This run uses the IHP SG13G2 PDK with a modified .lib file. The gates' delay, capacitance and power values were changed, so the results differ from those of the original IHP SG13G2. The other PDK files (.lef, .gds, wire RC) are unchanged.

===== src/rtl/fetch_unit.sv =====
// Instruction fetch stage: owns the program counter, drives a synchronous-read
// instruction ROM, presents one instruction per cycle to the decoder, applies
// taken branches with no bubble, halts on the terminate instruction and keeps
// a saturating retired-instruction counter.
module fetch_unit #(
  parameter int unsigned PC_W       = 8,
  parameter int unsigned START_ADDR = 0,
  parameter int unsigned CNT_W      = 16
) (
  input  logic             clk,
  input  logic             reset,
  input  logic             start,
  input  logic             stall,
  input  logic             branch,
  input  logic             take,
  input  logic [PC_W-1:0]  target,
  output logic [PC_W-1:0]  imem_addr,
  output logic             imem_en,
  input  logic [8:0]       imem_data,
  output logic [8:0]       inst,
  output logic             inst_valid,
  output logic [PC_W-1:0]  inst_pc,
  output logic             done,
  output logic [CNT_W-1:0] inst_count
);

  localparam logic [PC_W-1:0] START_PC = PC_W'(START_ADDR);
  localparam logic [PC_W-1:0] PC_ONE   = PC_W'(1);

  typedef enum logic [1:0] {
    IDLE = 2'd0,
    RUN  = 2'd1,
    HALT = 2'd2
  } state_t;

  state_t          state;
  logic [PC_W-1:0] fetch_pc;
  logic            vld_p1;
  logic            term;
  logic            redirect;
  logic            issue;

  // Counter increment that sticks at all-ones instead of wrapping.
  function automatic logic [CNT_W-1:0] sat_inc(input logic [CNT_W-1:0] c);
    return (&c) ? c : c + CNT_W'(1);
  endfunction

  // ---- stage p1: instruction returned by the ROM, tagged by inst_pc ----
  assign vld_p1     = (state == RUN);
  assign inst_valid = vld_p1;
  assign inst       = vld_p1 ? imem_data : 9'd0;

  // Decode the two events the fetch stage reacts to, and pick the next read.
  always_comb begin
    term      = vld_p1 & inst[8] & (inst[2:0] == 3'd6);
    redirect  = vld_p1 & branch & take;
    imem_en   = 1'b0;
    imem_addr = fetch_pc;
    issue     = 1'b0;
    case (state)
      IDLE, HALT: begin
        if (start) begin
          imem_en   = 1'b1;
          imem_addr = START_PC;
        end
      end
      RUN: begin
        if (!stall && !term) begin
          issue     = 1'b1;
          imem_en   = 1'b1;
          imem_addr = redirect ? target : fetch_pc;
        end
      end
      default: begin
        imem_en   = 1'b0;
        imem_addr = fetch_pc;
      end
    endcase
  end

  // ---- stage p0 -> p1: PC, state and retirement bookkeeping ----
  // Control FSM: start/run/halt sequencing plus PC and counter updates.
  always_ff @(posedge clk) begin
    if (reset) begin
      state      <= IDLE;
      fetch_pc   <= START_PC;
      inst_pc    <= '0;
      done       <= 1'b0;
      inst_count <= '0;
    end else begin
      case (state)
        IDLE, HALT: begin
          if (start) begin
            state      <= RUN;
            inst_pc    <= START_PC;
            fetch_pc   <= START_PC + PC_ONE;
            inst_count <= '0;
            done       <= 1'b0;
          end
        end
        RUN: begin
          if (!stall) begin
            inst_count <= sat_inc(inst_count);
            if (term) begin
              state <= HALT;
              done  <= 1'b1;
            end else if (issue) begin
              inst_pc  <= imem_addr;
              fetch_pc <= imem_addr + PC_ONE;
            end
          end
        end
        default: state <= IDLE;
      endcase
    end
  end

endmodule


===== config.mk =====
export PLATFORM = ihp-sg13g2
export DESIGN_NAME = fetch_unit
export DESIGN_NICKNAME = d
export VERILOG_FILES = /design/src/rtl/fetch_unit.sv
export SDC_FILE = /design/constraint.sdc
export NUM_CORES = 1
export LEC_CHECK = 0
export ABC_CLOCK_PERIOD_IN_PS = 2000
export BUFFER_PORTS_ARGS = -buffer_cell sg13g2_buf_4
export CAP_MARGIN = 30
export CORE_MARGIN = 20
export CORE_UTILIZATION = 30
export DETAILED_ROUTE_END_ITERATION = 8
export GPL_TIMING_DRIVEN = 0
export LIB_FILES = /design/modified/sg13g2_stdcell_typ_1p20V_25C.lib
export PLACE_DENSITY_LB_ADDON = 0.1
export SYNTH_ARGS = -nofsm -noshare
export SYNTH_HDL_FRONTEND = slang
export SYNTH_SLANG_ARGS = --single-unit
export TNS_END_PERCENT = 50

===== constraint.sdc =====
create_clock -name clk -period 2 [get_ports clk]
set_input_delay 0.5 -clock clk [delete_from_list [all_inputs] [get_ports clk]]
set_output_delay 0.5 -clock clk [all_outputs]
set_load 0.02 [all_outputs]

===== ihp-sg13g2_excerpts/config.mk =====
# Some lines of ihp-sg13g2/config.mk
# The design's config.mk overrides what is set with ?=.
export DONT_USE_CELLS += \
sg13g2_lgcp_1 \
sg13g2_sighold \
sg13g2_slgcp_1 \
sg13g2_dfrbp_2
export MIN_ROUTING_LAYER    ?= Metal2
export MAX_ROUTING_LAYER    ?= Metal5

===== ihp-sg13g2_excerpts/tech.lef =====
# Some lines of ihp-sg13g2/lef/sg13g2_tech.lef
LAYER Metal2
  TYPE ROUTING ;
  DIRECTION VERTICAL ;
  PITCH 0.48 ;
  WIDTH 0.20 ;
END Metal2
LAYER Metal3
  TYPE ROUTING ;
  DIRECTION HORIZONTAL ;
  PITCH 0.42 ;
  WIDTH 0.20 ;
END Metal3
LAYER Metal4
  TYPE ROUTING ;
  DIRECTION VERTICAL ;
  PITCH 0.48 ;
  WIDTH 0.20 ;
END Metal4
LAYER Metal5
  TYPE ROUTING ;
  DIRECTION HORIZONTAL ;
  PITCH 0.42 ;
  WIDTH 0.20 ;
END Metal5
# Some lines of ihp-sg13g2/lef/sg13g2_stdcell.lef
SITE CoreSite
  CLASS CORE ;
  SIZE 0.48 BY 3.78 ;
END CoreSite

===== ihp-sg13g2_excerpts/setRC.tcl =====
# Some lines of ihp-sg13g2/setRC.tcl
# Resistance in kohm and capacitance in pF, per um of wire. Final timing uses extracted values instead.
set_layer_rc -layer Metal2 -resistance 2.53519E-03 -capacitance 1.69121E-04
set_layer_rc -layer Metal3 -resistance 1.54329E-03 -capacitance 1.82832E-04
set_layer_rc -layer Metal4 -resistance 6.31424E-04 -capacitance 1.66454E-04
set_layer_rc -layer Metal5 -resistance 6.84051E-04 -capacitance 8.57431E-05
set_wire_rc -signal -resistance 2.07259E-03 -capacitance 1.73072E-04
set_wire_rc -clock -resistance 2.48603E-03 -capacitance 1.44812E-04

===== ihp-sg13g2_excerpts/modified/cells.lib =====
/* modified .lib (not the original values) */
/* Excerpt of the modified library that the flow read. Cells: for some kinds of gate, the type with
   the most instances after synthesis of run 1. Some cells of the worst setup path after synthesis
   of run 1 are included. Delay tables are given for some arcs of that path, cut to the rows and
   columns near its slews and loads. Where several tables fit an arc's edges, the slowest sets its
   delay; tables that set no delay on this path are left out. The other tables are samples, cut to
   their first index points. Other cells, attributes and tables are omitted. */
/* /design/modified/sg13g2_stdcell_typ_1p20V_25C.lib (modified) */
library (sg13g2_stdcell_typ_1p20V_25C) {
  delay_model : table_lookup;
  capacitive_load_unit (1,pf);
  leakage_power_unit : "1pW";
  time_unit : "1ns";
  voltage_unit : "1V";
  input_threshold_pct_fall : 50;
  input_threshold_pct_rise : 50;
  nom_voltage : 1.2;
  output_threshold_pct_fall : 50;
  output_threshold_pct_rise : 50;
  slew_lower_threshold_pct_fall : 20;
  slew_lower_threshold_pct_rise : 20;
  slew_upper_threshold_pct_fall : 80;
  slew_upper_threshold_pct_rise : 80;
  power_lut_template (POWER_7x7ds1) {
    variable_1 : input_transition_time;
    variable_2 : total_output_net_capacitance;
  }
  lu_table_template (TIMING_DELAY_7x7ds1) {
    variable_1 : input_net_transition;
    variable_2 : total_output_net_capacitance;
  }
  power_lut_template (passive_POWER_7x1ds1) {
    variable_1 : input_transition_time;
  }
  cell (sg13g2_a21oi_1) {
    area : 9.072;
    cell_leakage_power : 161.413;
    pin (Y) {
      direction : "output";
      function : "!((A1*A2)+B1)";
      timing () {
        related_pin : "A2";
        timing_sense : negative_unate;
        timing_type : combinational;
        cell_rise (TIMING_DELAY_7x7ds1) {
          index_1 ("0.0186, 0.0966");
          index_2 ("0.001, 0.0234, 0.039");
          values ( \
            "0.0538466, 0.182722, 0.271262", \
            "0.081462, 0.215244, 0.303922" \
          );
        }
      }
      internal_power () {
        related_pin : "B1";
        rise_power (POWER_7x7ds1) {
          index_1 ("0.0186, 0.0966, 0.174");
          index_2 ("0.001, 0.0234");
          values ( \
            "0.00284417, 0.00341164", \
            "0.00276878, 0.00309601", \
            "0.00296408, 0.00299893" \
          );
        }
      }
    }
    pin (A1) {
      direction : "input";
      capacitance : 0.00337559;
      rise_capacitance : 0.00334423;
      fall_capacitance : 0.00340695;
    }
    pin (A2) {
      direction : "input";
      capacitance : 0.00341543;
      rise_capacitance : 0.00346732;
      fall_capacitance : 0.00336354;
    }
    pin (B1) {
      direction : "input";
      capacitance : 0.00322368;
      rise_capacitance : 0.00330266;
      fall_capacitance : 0.00314472;
    }
  }
  cell (sg13g2_and2_1) {
    area : 9.072;
    cell_leakage_power : 149.995;
    pin (X) {
      direction : "output";
      function : "(A*B)";
      timing () {
        related_pin : "B";
        timing_sense : positive_unate;
        timing_type : combinational;
        cell_rise (TIMING_DELAY_7x7ds1) {
          index_1 ("0.0186, 0.0966, 0.174");
          index_2 ("0.001, 0.0234");
          values ( \
            "0.0722817, 0.142501", \
            "0.103818, 0.174842", \
            "0.125317, 0.197564" \
          );
        }
        cell_fall (TIMING_DELAY_7x7ds1) {
          index_1 ("0.0186, 0.0966, 0.174");
          index_2 ("0.001, 0.0234, 0.039");
          values ( \
            "0.0626737, 0.120324, 0.156078", \
            "0.0993132, 0.158117, 0.194018", \
            "0.123279, 0.183458, 0.219482" \
          );
        }
      }
    }
    pin (A) {
      direction : "input";
      capacitance : 0.00213575;
      rise_capacitance : 0.00213727;
      fall_capacitance : 0.00213422;
    }
    pin (B) {
      direction : "input";
      capacitance : 0.00213034;
      rise_capacitance : 0.00217518;
      fall_capacitance : 0.0020855;
    }
  }
  cell (sg13g2_buf_1) {
    area : 7.2576;
    cell_leakage_power : 148.928;
    pin (X) {
      direction : "output";
      function : "A";
    }
    pin (A) {
      direction : "input";
      capacitance : 0.00237656;
      rise_capacitance : 0.00240737;
      fall_capacitance : 0.00234575;
    }
  }
  cell (sg13g2_buf_2) {
    area : 9.072;
    pin (X) {
      direction : "output";
      function : "A";
      timing () {
        related_pin : "A";
        timing_sense : positive_unate;
        timing_type : combinational;
        cell_rise (TIMING_DELAY_7x7ds1) {
          index_1 ("0.0186, 0.0966, 0.174");
          index_2 ("0.001, 0.0468");
          values ( \
            "0.0297162, 0.0668871", \
            "0.0495595, 0.0873032", \
            "0.0623985, 0.100927" \
          );
        }
      }
    }
    pin (A) {
      direction : "input";
      capacitance : 0.00275022;
      rise_capacitance : 0.00279615;
      fall_capacitance : 0.0027043;
    }
  }
  cell (sg13g2_dfrbpq_1) {
    area : 48.9888;
    cell_leakage_power : 811.72;
    pin (Q) {
      direction : "output";
      function : "IQ";
      timing () {
        related_pin : "CLK";
        timing_sense : non_unate;
        timing_type : rising_edge;
        cell_rise (TIMING_DELAY_7x7ds1) {
          index_1 ("0.0186, 0.0966, 0.174");
          index_2 ("0.001, 0.0234, 0.039");
          values ( \
            "0.161001, 0.228203, 0.272818", \
            "0.199699, 0.267493, 0.312228", \
            "0.226139, 0.293807, 0.338531" \
          );
        }
      }
    }
    pin (CLK) {
      direction : "input";
      capacitance : 0.00321283;
      rise_capacitance : 0.00344445;
      fall_capacitance : 0.00294261;
      internal_power () {
        rise_power (passive_POWER_7x1ds1) {
          index_1 ("0.0186, 0.0966, 0.174");
          values ( \
            "0.0166807, 0.0160974, 0.0161372" \
          );
        }
      }
    }
    pin (D) {
      direction : "input";
      capacitance : 0.00164676;
      rise_capacitance : 0.00163505;
      fall_capacitance : 0.00165848;
    }
    pin (RESET_B) {
      direction : "input";
      capacitance : 0.00590053;
      rise_capacitance : 0.00591204;
      fall_capacitance : 0.00589092;
    }
    ff (IQ,IQN) {
      clear : "RESET_B'";
      clocked_on : "CLK";
      next_state : "D";
    }
  }
  cell (sg13g2_inv_1) {
    area : 5.4432;
    cell_leakage_power : 115.926;
    pin (Y) {
      direction : "output";
      function : "!(A)";
      timing () {
        related_pin : "A";
        timing_sense : negative_unate;
        timing_type : combinational;
        cell_rise (TIMING_DELAY_7x7ds1) {
          index_1 ("0.0186, 0.0966, 0.174");
          index_2 ("0.001, 0.0234");
          values ( \
            "0.0187139, 0.0772562", \
            "0.0362484, 0.115915", \
            "0.045008, 0.146537" \
          );
        }
      }
    }
    pin (A) {
      direction : "input";
      capacitance : 0.00223661;
      rise_capacitance : 0.00227698;
      fall_capacitance : 0.00219625;
    }
  }
  cell (sg13g2_mux2_1) {
    area : 18.144;
    cell_leakage_power : 275.9;
    pin (X) {
      direction : "output";
      function : "(!S*A0)+(S*A1)";
      timing () {
        related_pin : "S";
        timing_sense : negative_unate;
        timing_type : combinational;
        when : "(A0 * !A1)";
        cell_fall (TIMING_DELAY_7x7ds1) {
          index_1 ("0.0186, 0.0966");
          index_2 ("0.0234, 0.039, 0.0648");
          values ( \
            "0.196497, 0.231179, 0.287086", \
            "0.228477, 0.263276, 0.319192" \
          );
        }
      }
    }
    pin (A0) {
      direction : "input";
      capacitance : 0.00305861;
      rise_capacitance : 0.00310531;
      fall_capacitance : 0.00301189;
    }
    pin (A1) {
      direction : "input";
      capacitance : 0.00317307;
      rise_capacitance : 0.00321959;
      fall_capacitance : 0.00312655;
    }
    pin (S) {
      direction : "input";
      capacitance : 0.00555534;
      rise_capacitance : 0.00560625;
      fall_capacitance : 0.00550443;
    }
  }
  cell (sg13g2_nand2_1) {
    area : 7.2576;
    cell_leakage_power : 134.055;
    pin (Y) {
      direction : "output";
      function : "!(A*B)";
      timing () {
        related_pin : "A";
        timing_sense : negative_unate;
        timing_type : combinational;
        cell_rise (TIMING_DELAY_7x7ds1) {
          index_1 ("0.0186, 0.0966, 0.174");
          index_2 ("0.001, 0.0234");
          values ( \
            "0.0122677, 0.0469046", \
            "0.023601, 0.069937", \
            "0.0292568, 0.0881863" \
          );
        }
      }
    }
    pin (A) {
      direction : "input";
      capacitance : 0.0031168;
      rise_capacitance : 0.00316185;
      fall_capacitance : 0.00307176;
    }
    pin (B) {
      direction : "input";
      capacitance : 0.00321637;
      rise_capacitance : 0.00334371;
      fall_capacitance : 0.00308902;
    }
  }
  cell (sg13g2_nor2_1) {
    area : 7.2576;
    cell_leakage_power : 112.776;
    pin (Y) {
      direction : "output";
      function : "!(A+B)";
      timing () {
        related_pin : "A";
        timing_sense : negative_unate;
        timing_type : combinational;
        cell_rise (TIMING_DELAY_7x7ds1) {
          index_1 ("0.0186, 0.0966");
          index_2 ("0.001, 0.0234");
          values ( \
            "0.0339778, 0.140063", \
            "0.0531446, 0.165272" \
          );
        }
      }
    }
    pin (A) {
      direction : "input";
      capacitance : 0.00261498;
      rise_capacitance : 0.00259047;
      fall_capacitance : 0.00263949;
    }
    pin (B) {
      direction : "input";
      capacitance : 0.00251039;
      rise_capacitance : 0.00257378;
      fall_capacitance : 0.00244699;
    }
  }
  cell (sg13g2_o21ai_1) {
    area : 9.072;
    cell_leakage_power : 257.079;
    pin (Y) {
      direction : "output";
      function : "!((A1+A2)*B1)";
      timing () {
        related_pin : "A1";
        timing_sense : negative_unate;
        timing_type : combinational;
        cell_rise (TIMING_DELAY_7x7ds1) {
          index_1 ("0.0186, 0.0966, 0.174");
          index_2 ("0.001, 0.0234");
          values ( \
            "0.0574837, 0.192319", \
            "0.0819995, 0.220188", \
            "0.0979402, 0.244038" \
          );
        }
      }
      internal_power () {
        related_pin : "B1";
        rise_power (POWER_7x7ds1) {
          index_1 ("0.0186, 0.0966");
          index_2 ("0.001, 0.0234, 0.039");
          values ( \
            "0.00271004, 0.00353186, 0.00351966", \
            "0.00246462, 0.00315416, 0.00321652" \
          );
        }
      }
    }
    pin (A1) {
      direction : "input";
      capacitance : 0.00394471;
      rise_capacitance : 0.00405309;
      fall_capacitance : 0.00383634;
    }
    pin (A2) {
      direction : "input";
      capacitance : 0.0039085;
      rise_capacitance : 0.00412722;
      fall_capacitance : 0.00368978;
    }
    pin (B1) {
      direction : "input";
      capacitance : 0.00375527;
      rise_capacitance : 0.00386056;
      fall_capacitance : 0.00364998;
    }
  }
  cell (sg13g2_or4_1) {
    area : 14.5152;
    cell_leakage_power : 182.44;
    pin (X) {
      direction : "output";
      function : "(A+B+C+D)";
      timing () {
        related_pin : "A";
        timing_sense : positive_unate;
        timing_type : combinational;
        cell_rise (TIMING_DELAY_7x7ds1) {
          index_1 ("0.0186, 0.0966, 0.174");
          index_2 ("0.001, 0.0234");
          values ( \
            "0.0628215, 0.127588", \
            "0.102886, 0.16751", \
            "0.130571, 0.196343" \
          );
        }
      }
    }
    pin (A) {
      direction : "input";
      capacitance : 0.00274312;
      rise_capacitance : 0.00275708;
      fall_capacitance : 0.00272916;
    }
    pin (B) {
      direction : "input";
      capacitance : 0.00264698;
      rise_capacitance : 0.00268419;
      fall_capacitance : 0.00260978;
    }
    pin (C) {
      direction : "input";
      capacitance : 0.00261225;
      rise_capacitance : 0.00266629;
      fall_capacitance : 0.00255823;
    }
    pin (D) {
      direction : "input";
      capacitance : 0.00252523;
      rise_capacitance : 0.00263576;
      fall_capacitance : 0.00241469;
    }
  }
  cell (sg13g2_tiehi) {
    area : 7.2576;
    cell_leakage_power : 81.8732;
    pin (L_HI) {
      direction : "output";
      function : "1";
    }
  }
  cell (sg13g2_xnor2_1) {
    area : 14.5152;
    cell_leakage_power : 329.156;
    pin (Y) {
      direction : "output";
      function : "!(A^B)";
      timing () {
        related_pin : "A";
        timing_sense : non_unate;
        timing_type : combinational;
        cell_rise (TIMING_DELAY_7x7ds1) {
          index_1 ("0.0186, 0.0966");
          index_2 ("0.001, 0.0234, 0.039");
          values ( \
            "0.0337256, 0.115577, 0.171335", \
            "0.0508014, 0.135521, 0.191505" \
          );
        }
      }
    }
    pin (A) {
      direction : "input";
      capacitance : 0.00539692;
      rise_capacitance : 0.00542878;
      fall_capacitance : 0.00536506;
    }
    pin (B) {
      direction : "input";
      capacitance : 0.00488478;
      rise_capacitance : 0.00490523;
      fall_capacitance : 0.00486433;
    }
  }
}

Results with the modified .lib:
# Cells and area after synthesis of run 1, for the excerpt's cell types

Instances and area:

| cell type                     | number | total area (um2) |
|---|---|---|
| dfrbpq_1                      | 35     | 1,714.6 |
| a21oi_1                       | 28     | 254.0 |
| o21ai_1                       | 28     | 254.0 |
| nand2_1                       | 25     | 181.4 |
| nor2_1                        | 22     | 159.7 |
| and2_1                        | 14     | 127.0 |
| inv_1                         | 14     | 76.2 |
| buf_1                         | 13     | 94.3 |
| mux2_1                        | 9      | 163.3 |
| xnor2_1                       | 7      | 101.6 |
| buf_2                         | 2      | 18.1 |
| or4_1                         | 1      | 14.5 |
| tiehi                         | 1      | 7.3 |
| types not in the excerpt (18) | 75     | 805.2 |
| all cells                     | 274    | 3,971.3 |

# Slew, load and delay along the worst setup path after synthesis of run 1

No wires, ideal clock.

Kind: input-to-output
Arrival at the input port: 0.5000 ns

Arc by arc:

| cell type | arc   | edges      | slew at the input (ns) | output load (pF) | arc delay (ns) |
|---|---|---|---|---|---|
| and2_1    | B->X  | fall->fall | 0.0000                 | 0.0064           | 0.0679 |
| a21oi_1   | A2->Y | fall->rise | 0.0314                 | 0.0080           | 0.0992 |
| and2_1    | B->X  | rise->rise | 0.0924                 | 0.0063           | 0.1188 |
| buf_2     | A->X  | rise->rise | 0.0413                 | 0.0400           | 0.0673 |
| mux2_1    | S->X  | rise->fall | 0.0483                 | 0.0254           | 0.2131 |

Arrival time: 1.0662 ns
Required time: 1.5000 ns
Setup slack: 0.4338 ns

Results with the modified .lib:
==> results of run 1 <==
cell usage in the layout (no fill, tap or decap), types with 9 or more instances in the layout:
master	instances
a21oi_1	28
nand2_1	25
buf_4	80
nand3_1	15
o21ai_1	28
inv_1	14
mux2_1	9
a22oi_1	11
tiehi	35
buf_1	28
nand4_1	10
and2_1	14
dfrbpq_1	35
nor2_1	22
worst register-to-register path: stages, from the launching register on:
cell	delay, ns
dfrbpq_1	0.23
nand2b_1	0.04
buf_1	0.08
inv_2	0.05
buf_1	0.09
and2_1	0.12
buf_2	0.04
buf_1	0.10
mux2_1	0.21
or4_1	0.16
nand3_1	0.03
layer usage:
metal   GRT usage [%]  vias to the layer above
Metal1              -                     1212
Metal2           15.9                     1004
Metal3           8.57                       38
Metal4          0.135                        0
Metal5              0                        -
sequential cells by signal, indices dropped and copies added, names as in the netlist:
name        count
done            1
fetch_pc        8
inst_count     16
inst_pc         8
state           2
kinds of logic (layout without fill, tap and decap cells):
group / count (synthesis) / in the layout
buffers and inverters: 30 / 125
multiplexers: 9 / 9
other: 1 / 35
XOR/XNOR: 7 / 7
flip-flops: 35 / 35
AND/OR/NAND/NOR: 118 / 118
AO/OA/AOI/OAI: 74 / 74
stage by stage:
stage | hold slack [ns] | instances | util, % | worst slack (ns)
2_1_floorplan | 0.254 | 308 | - | 0.434
3_3_place_gp | 0.276 | 374 | 41.2 | 0.304
3_5_place_dp | 0.279 | 389 | 42.0 | 0.199
4_1_cts | 0.286 | 403 | 43.6 | 0.197
5_1_grt | 0.299 | 403 | 43.6 | 0.131
6_report | 0.285 | 403 | 43.6 | 0.205
power by group:
group	switching [W]	internal, W
registers	0.00000371	0.00145
logic	0.000109	0.0000932
clock network	0.000207	0.000325
total	0.000320	0.00187
final timing paths:
kind | to | cells after the start | start
min reg2reg | fetch_pc[7] | 2 | fetch_pc[7]
max | imem_addr[1] | 10 | imem_data[2]
min | fetch_pc[7] | 2 | fetch_pc[7]
max reg2reg | fetch_pc[7] | 10 | state[0]
area by class of cell:
type                    instances  area (um2)
repair buffers                 81        1070
fillers                       792        7090
plain buffers                  15         112
clock buffers                  14         203
inverters                      15        83.5
flip-flops and latches         35        1710
multi-input cells             208        2050
tie cells                      35         254
==> metrics.yaml, run 1 <==
yosys:
  synth_most_common_cell: "dfrbpq_1"
  synth_ff_type: "dfrbpq_1"
  synth.area.mux_share_pct: 4.11
  netlist_area_um2: 3970
  syn_inst: 274
  synth_common_cells: "dfrbpq_1 (35), a21oi_1 (28), o21ai_1 (28)"
  ys_seq_area_share_pct: 43.2
  synth.area.top_cells: "dfrbpq_1 (43%), a21oi_1 (6.4%), o21ai_1 (6.4%)"
  synth_simple_gate_area_share_pct: 26.9
  ys_ff_latch: 35
  yosysUniqueCellTypes: 31
  yosysTopAreaCell: "dfrbpq_1"
  synth.top_cell.area_share_pct: 43.2
  syn_area_per_cell_um2: 14.5
  yosys.area_share.xor_xnor_pct: 2.56
  synth_comb_area_leader: "simple AND/OR/NAND/NOR gates"
  ys_warn_count: 1
  synth_compound_gate_area_share_pct: 18.2
die:
  initial_core_util_pct: 31.6
  die_y_um: 155
  core_um2: 12600
  die_w_um: 155
  ioPinCount: 67
  die-area_um2: 24000
  rows: 29
  taps: 0
route:
  top_layer: "Metal4"
  drt_wl_total_um: 10000
  wl_per_cell_um: 24.9
  drt_pass1_iterations: 4
  via_per_inst: 5.59
  wl_metal4_um: 263
  dr_wl_metal3_um: 4060
  wl_metal2_um: 5700
  drc: 0
  vias: 2254
  dr.first_iter.drc_count: 136
  ant_nets: 0
setup_path:
  start_kind: "input port"
  cpMaxStageDelayCell: "a21oi_1"
  crit_family: "buffers and inverters"
  cp_num_buf_inv: 6
  critPathKind: "in2out"
  cpPeakStageDelay_ns: 0.13
  worstPathCellList: "buf_4, and2_1, a21oi_1, buf_1, buf_1, buf_2, buf_1, nand3_1, o21ai_1, buf_4"
  critPathMaxFanout: 8
  crit_arrival_ns: 1.29
  ff2ff_setup_slack_ns: 0.73
  required_ns: 1.50
  crit_top_cell: "buf_1"
  worstSetupEndpointType: "primary output"
placed_design:
  place_hpwl_um: 8030
  io_buffers: 66
  routabilityCongestion: 0.504
  placed_cell_area_um2: 5290
job:
  cap_viol_max_count: 0
grt:
  grt_remaining_overflow: 0
  antenna_found_initial: 0
  grt_max_degree: 9
  grt_pass1_vias: 2296
  grt_pass1_wl_um: 15400
  grtUsageTotal_pct: 5.91
timing:
  slew_headroom_pct: 87.9
  fmax_mhz: 557
  finalHoldViolations: 0
  tns_ns: 0
  tightest_slew_ns: 0.302
  drv_fanout: 0
  period_needed_ns: 1.79
  min_period_over_period_pct: 89.7
  setup_viol: 0
  grt_setup_unrepaired: "false"
  slew_violations: 0
  clock_skew_ns: 0.00280
cells_and_area:
  finalNetCount: 423
  n_antenna_cell: 0
  syn_to_final_growth_pct: 38.2
  stdcell_area_um2: 5490
  drive_gt1_share_pct: 21.8
worst_hold_path:
  hold_class: "reg2reg"
power:
  vdd_drop_max_uv: 5440
  p_leak_nw: 665
  power.total_w: 0.00219
  power.density_nw_per_um2: 398
clocking:
  clock_path_buffers: 2
  path_clk_slew_ns: 0.02
  holdBufCountCts: 0
  cts_resized: 0
  htree_levels: 3
  cts.sinks: 35
  cts_tree: "done"
  root_buffer: "buf_4"
  postCtsSetupRepairBufs: 0
  clkLatencyLatePin_ns: 0.12
  cts-buffers-inserted: 9
outcome:
  status: "finished, final reports clean"
Note: power is estimated with default switching activity, not from simulation.
==> run 2: changes to the inputs <==
--- a/config.mk
+++ b/config.mk
@@ -10,10 +10,12 @@
 export CAP_MARGIN = 30
 export CORE_MARGIN = 20
 export CORE_UTILIZATION = 30
+export CTS_CLUSTER_DIAMETER = 200
 export DETAILED_ROUTE_END_ITERATION = 8
 export GPL_TIMING_DRIVEN = 0
 export LIB_FILES = /design/modified/sg13g2_stdcell_typ_1p20V_25C.lib
 export PLACE_DENSITY_LB_ADDON = 0.1
+export REMOVE_ABC_BUFFERS = 1
 export SYNTH_ARGS = -nofsm -noshare
 export SYNTH_HDL_FRONTEND = slang
 export SYNTH_SLANG_ARGS = --single-unit
Results with the modified .lib:
==> run 2 against run 1 <==
  * Sequential power is essentially flat
  * Core utilization fell by 0.39 points
  * Critical path depth shrank 1
  * Hold slack worse by 0.0081 ns
  * Final area shrank 0.89%
  * Clock skew about the same
  * Clock power is 0.9% lower
  * First-iteration DRC count shrank 35%
  * Register-to-register slack worse by 0.14 ns
  * Critical endpoint is now imem_addr[6]
==> metrics.yaml, run 2 (synthesis results as in run 1) <==
cells_and_area:
  syn_to_final_growth_pct: 37.0  # was 38.2%
  final_common_cell: "buf_4"  # unchanged
  seq_area_um2: 1710  # unchanged
  finalNetCount: 416  # was 423
  reg_top3: "inst_count: 16 flops, fetch_pc: 8 flops, inst_pc: 8 flops"  # unchanged
  n_antenna_cell: 0  # unchanged
  drive_gt1_share_pct: 22.0  # was 21.8%
  largest_reg_flops: 16  # unchanged
  fillers: 813  # was 792
  multi_input_area_um2: 2060  # was 2050 um2
  regMostFlops: "inst_count"  # unchanged
  most-common-layout-cells: "buf_4 (80), dfrbpq_1 (35), tiehi (35)"  # unchanged
timing:
  hold_ws_ns: 0.277  # was 0.285 ns
  fmax_mhz: 521  # was 557 MHz
  grt_setup_unrepaired: "false"  # unchanged
  drv_fanout: 0  # unchanged
  min_period_over_period_pct: 95.9  # was 89.7%
  timing.final.ws_setup_ns: 0.0822  # was 0.205 ns
  slew_headroom_pct: 85.1  # was 87.9%
  period_needed_ns: 1.92  # was 1.79 ns
  tightest_slew_ns: 0.374  # was 0.302 ns
  slew_violations: 0  # unchanged
  finalHoldViolations: 0  # unchanged
  clock_skew_ns: 0.00309  # was 0.00280 ns
  setup_viol: 0  # unchanged
setup_path:
  required_ns: 1.50  # about the same
  critPathMaxFanout: 8  # unchanged
  critPathKind: "in2out"  # unchanged
  worstSetupEndpointType: "primary output"  # unchanged
  start_kind: "input port"  # unchanged
  crit_arrival_ns: 1.42  # was 1.29 ns
clocking:
  htree_levels: 3  # unchanged
  cts-buffers-inserted: 9  # unchanged
  clock_path_buffers: 2  # unchanged
  root_buffer: "buf_4"  # unchanged
  holdBufCountCts: 0  # unchanged
  cts.sinks: 35  # unchanged
  clkLatencyLatePin_ns: 0.11  # was 0.12 ns
  path_clk_slew_ns: 0.02  # about the same
  cts_tree: "done"  # unchanged
placed_design:
  pre_cts_ws_ns: 0.00191  # was 0.199 ns
  routabilityCongestion: 0.543  # was 0.504
  io_buffers: 66  # unchanged
  place_hpwl_um: 7740  # was 8030 um
route:
  drc: 0  # unchanged
  drt_pass1_iterations: 4  # unchanged
  vias: 2231  # was 2,254
  wl_per_cell_um: 24.9  # about the same
  dr.first_iter.drc_count: 89  # was 136
  via_per_inst: 5.63  # was 5.59
  ant_nets: 0  # unchanged
  drt_wl_total_um: 9860  # was 10,000 um
die:
  initial_core_util_pct: 31.6  # unchanged
  ioPinCount: 67  # unchanged
  die_w_um: 155  # unchanged
  core_um2: 12600  # unchanged
  die-area_um2: 24000  # unchanged
  taps: 0  # unchanged
  rows: 29  # unchanged
  die_y_um: 155  # unchanged
power:
  vdd_drop_max_uv: 4630  # was 5440 uV
  power.total_w: 0.00218  # was 0.00219 W
  power.density_nw_per_um2: 401  # was 398 nW/um2
  p_leak_nw: 665  # about the same
grt:
  grt_remaining_overflow: 0  # unchanged
  antenna_found_initial: 0  # unchanged
  grt_pass1_vias: 2342  # was 2,296
  grtUsageTotal_pct: 5.78  # was 5.91%
  grt_max_degree: 9  # unchanged
  grt_pass1_wl_um: 15300  # was 15,400 um
worst_hold_path:
  hold_class: "reg2reg"  # unchanged
job:
  cap_viol_max_count: 0  # unchanged
outcome:
  status: "finished, final reports clean"  # unchanged
run 2: worst max-delay path, cell delays in order:
cell and delay (ns):
buf_4 0.03, and2_1 0.09, a21oi_2 0.12, buf_1 0.11, and2_1 0.17, buf_1 0.12, a21oi_1 0.17, inv_1 0.06
buf_4 0.05
run 2: per-stage QoR:
stage          utilization (%)  TNS [ns]  cells  instance area [um2]
2_1_floorplan                -    -0.989    293                 4110
3_3_place_gp              40.3     -5.72    359                 5060
3_5_place_dp              41.6         0    382                 5230
4_1_cts                   43.3         0    396                 5440
5_1_grt                   43.3         0    396                 5440
6_report                  43.3         0    396                 5440
run 2: where the power goes:
group | internal (W) | total, W | switching (W)
Sequential | 0.00145 | 0.00145 | 0.00000352
Clock | 0.000325 | 0.000528 | 0.000202
Combinational | 0.0000908 | 0.000200 | 0.000110
Total | 0.00186 | 0.00218 | 0.000315
run 2: path summary, 6_finish.rpt:
kind | startpoint | slack (ns) | cells after the start | end
setup reg to reg | state[0] | 0.59 | 10 | fetch_pc[7]
setup / recovery | imem_data[2] | 0.08 | 9 | imem_addr[6]
hold / removal | fetch_pc[7] | 0.28 | 2 | fetch_pc[7]
hold reg to reg | fetch_pc[7] | 0.28 | 2 | fetch_pc[7]
run 2: timing repair:
| item | 4_1_cts | 5_1_grt |
|---|---|---|
| resized for setup | 1 | 0 |
| setup buffers | 0 | 0 |
| endpoints found under the setup margin | 1 | 0 |
run 2: cell type report:
class | count | share of cell area [%]
sequential | 35 | 31.5
timing repair buffer | 89 | 20.7
tie | 35 | 4.67
inverter | 15 | 1.53
multi-input combinational | 208 | 37.9
clock buffer | 14 | 3.74
run 2: layer usage:
metal   routed length, um  part of all wire [%]  vias to the layer above  GRT usage [%]
Metal2               5020                    51                     1012           13.7
Metal1                  -                     -                     1195              -
Metal3               4740                    48                       24           9.88
Metal4                 98                  0.99                        0              0
Metal5                  0                     0                        -              0
==> run 3: changes to the inputs <==
--- a/config.mk
+++ b/config.mk
@@ -10,6 +10,7 @@
 export CAP_MARGIN = 30
 export CORE_MARGIN = 20
 export CORE_UTILIZATION = 30
+export CTS_BUF_LIST = sg13g2_buf_8
 export CTS_CLUSTER_DIAMETER = 200
 export DETAILED_ROUTE_END_ITERATION = 8
 export GPL_TIMING_DRIVEN = 0
Results with the modified .lib:
==> run 3 against run 2 <==
  * Core utilization grew 0.36 points
  * Power grew 6.8%
  * Global-route usage is essentially flat
  * Hold slack lost 0.0023 ns
  * Sequential power is essentially flat
  * Largest cell class unchanged
==> metrics.yaml, run 3 (synthesis results as in run 1) <==
die:
  rows: 29  # unchanged
  die-area_um2: 24000  # unchanged
  taps: 0  # unchanged
  ioPinCount: 67  # unchanged
  initial_core_util_pct: 31.6  # unchanged
  die_w_um: 155  # unchanged
  die_y_um: 155  # unchanged
  core_um2: 12600  # unchanged
timing:
  fmax_mhz: 522  # was 521 MHz
  slew_violations: 0  # unchanged
  grt_setup_unrepaired: "false"  # unchanged
  timing.final.ws_setup_ns: 0.0840  # was 0.0822 ns
  hold_ws_ns: 0.274  # was 0.277 ns
  setup_viol: 0  # unchanged
  slew_headroom_pct: 85.3  # was 85.1%
  min_period_over_period_pct: 95.8  # was 95.9%
  tns_ns: 0  # unchanged
  tightest_slew_ns: 0.369  # was 0.374 ns
  finalHoldViolations: 0  # unchanged
  period_needed_ns: 1.92  # about the same
  drv_fanout: 0  # unchanged
  clock_skew_ns: 0.00173  # was 0.00309 ns
cells_and_area:
  regMostFlops: "inst_count"  # unchanged
  fin_util_pct: 43.6  # was 43.3%
  stdcell_area_um2: 5480  # was 5440 um2
  drive_gt1_share_pct: 22.0  # unchanged
  fillers: 806  # was 813
  reg_top3: "inst_count: 16 flops, fetch_pc: 8 flops, inst_pc: 8 flops"  # unchanged
  finalNetCount: 416  # unchanged
  final_common_cell: "buf_4"  # unchanged
  largest_reg_flops: 16  # unchanged
  n_antenna_cell: 0  # unchanged
  syn_to_final_growth_pct: 38.1  # was 37.0%
  most-common-layout-cells: "buf_4 (66), dfrbpq_1 (35), tiehi (35)"  # was buf_4 (80), dfrbpq_1 (35), tiehi (35)
placed_design:
  io_buffers: 66  # unchanged
  routabilityCongestion: 0.543  # unchanged
  pre_cts_ws_ns: 0.00191  # unchanged
  placed_cell_area_um2: 5230  # unchanged
  place_hpwl_um: 7740  # unchanged
setup_path:
  worstPathCellList: "buf_4, and2_1, a21oi_2, buf_1, and2_1, buf_1, a21oi_1, inv_1, buf_4"  # unchanged
  crit_arrival_ns: 1.42  # about the same
  cpMaxStageDelayCell: "and2_1"  # unchanged
  start_kind: "input port"  # unchanged
  ff2ff_setup_slack_ns: 0.60  # was 0.59 ns
  critPathMaxFanout: 8  # unchanged
  critPathKind: "in2out"  # unchanged
  cp_num_buf_inv: 5  # unchanged
  worstSetupEndpointType: "primary output"  # unchanged
  crit_family: "buffers and inverters"  # unchanged
  required_ns: 1.50  # about the same
  cpPeakStageDelay_ns: 0.18  # was 0.17 ns
route:
  drt_wl_total_um: 9880  # was 9860 um
  drt_pass1_iterations: 4  # unchanged
  dr.first_iter.drc_count: 122  # was 89
  via_per_inst: 5.59  # was 5.63
  wl_per_cell_um: 24.9  # about the same
  vias: 2213  # was 2,231
  drc: 0  # unchanged
  ant_nets: 0  # unchanged
grt:
  grt_pass1_vias: 2349  # was 2,342
  antenna_found_initial: 0  # unchanged
  grt_max_degree: 9  # unchanged
  grtUsageTotal_pct: 5.81  # was 5.78%
  grt_pass1_wl_um: 15300  # about the same
  grt_remaining_overflow: 0  # unchanged
clocking:
  clock_path_buffers: 2  # unchanged
  path_clk_slew_ns: 0.01  # was 0.02 ns
  holdBufCountCts: 0  # unchanged
  postCtsSetupRepairBufs: 0  # unchanged
  cts.sinks: 35  # unchanged
  cts-buffers-inserted: 9  # unchanged
  htree_levels: 3  # unchanged
  cts_tree: "done"  # unchanged
  root_buffer: "buf_8"  # was buf_4
  clkLatencyLatePin_ns: 0.09  # was 0.11 ns
outcome:
  status: "finished, final reports clean"  # unchanged
job:
  cap_viol_max_count: 0  # unchanged
power:
  p_leak_nw: 665  # about the same
  power.density_nw_per_um2: 424  # was 401 nW/um2
  vdd_drop_max_uv: 4630  # about the same
worst_hold_path:
  hold_class: "reg2reg"  # unchanged
run 3: stage by stage:
step	total power, W	std cells
final	0.00233	396
after global routing	0.00239	396
after floorplan	0.00155	293
after detailed placement	0.00166	382
after CTS	0.00235	396
after global placement	0.00165	359
run 3: final timing paths:
| path | startpoint | endpoint | cells after the start |
|---|---|---|---|
| max | imem_data[2] | imem_addr[6] | 9 |
| min | fetch_pc[7] | fetch_pc[7] | 2 |
| max reg2reg | state[0] | fetch_pc[7] | 10 |
| min reg2reg | fetch_pc[7] | fetch_pc[7] | 2 |
run 3: layout make-up:
type / count / area [um2] / share of cell area (%)
multi-input combinational: 208 / 2060 / 37.5
sequential: 35 / 1710 / 31.3
clock inverter: 5 / 36.3 / 0.662
inverter: 15 / 83.5 / 1.52
clock buffer: 9 / 212 / 3.87
tie: 35 / 254 / 4.63
timing repair buffer: 89 / 1120 / 20.5
run 3: routing by layer:
layer / global-route usage (%) / routed length, um / up-vias
Metal5: 0 / 6 / -
Metal4: 0 / 83 / 2
Metal3: 9.93 / 4700 / 20
Metal2: 13.8 / 5080 / 998
Metal1: - / - / 1193
run 3: power breakdown:
part,switching [W],total [W],internal (W)
clock network,0.000233,0.000674,0.000440
logic,0.000110,0.000200,0.0000908
registers,0.00000351,0.00145,0.00145
total,0.000346,0.00233,0.00198
run 3: worst min-delay path: stages, from the launching register on:
cell,delay (ns)
dfrbpq_1,0.19
nand2_1,0.02
nand3_1,0.03
run 3: timing repair:
item / 4_1_cts / 5_1_grt
endpoints found under the setup margin: 1 / 0
hold endpoints to repair: 0 / 0
resized for setup: 1 / 0
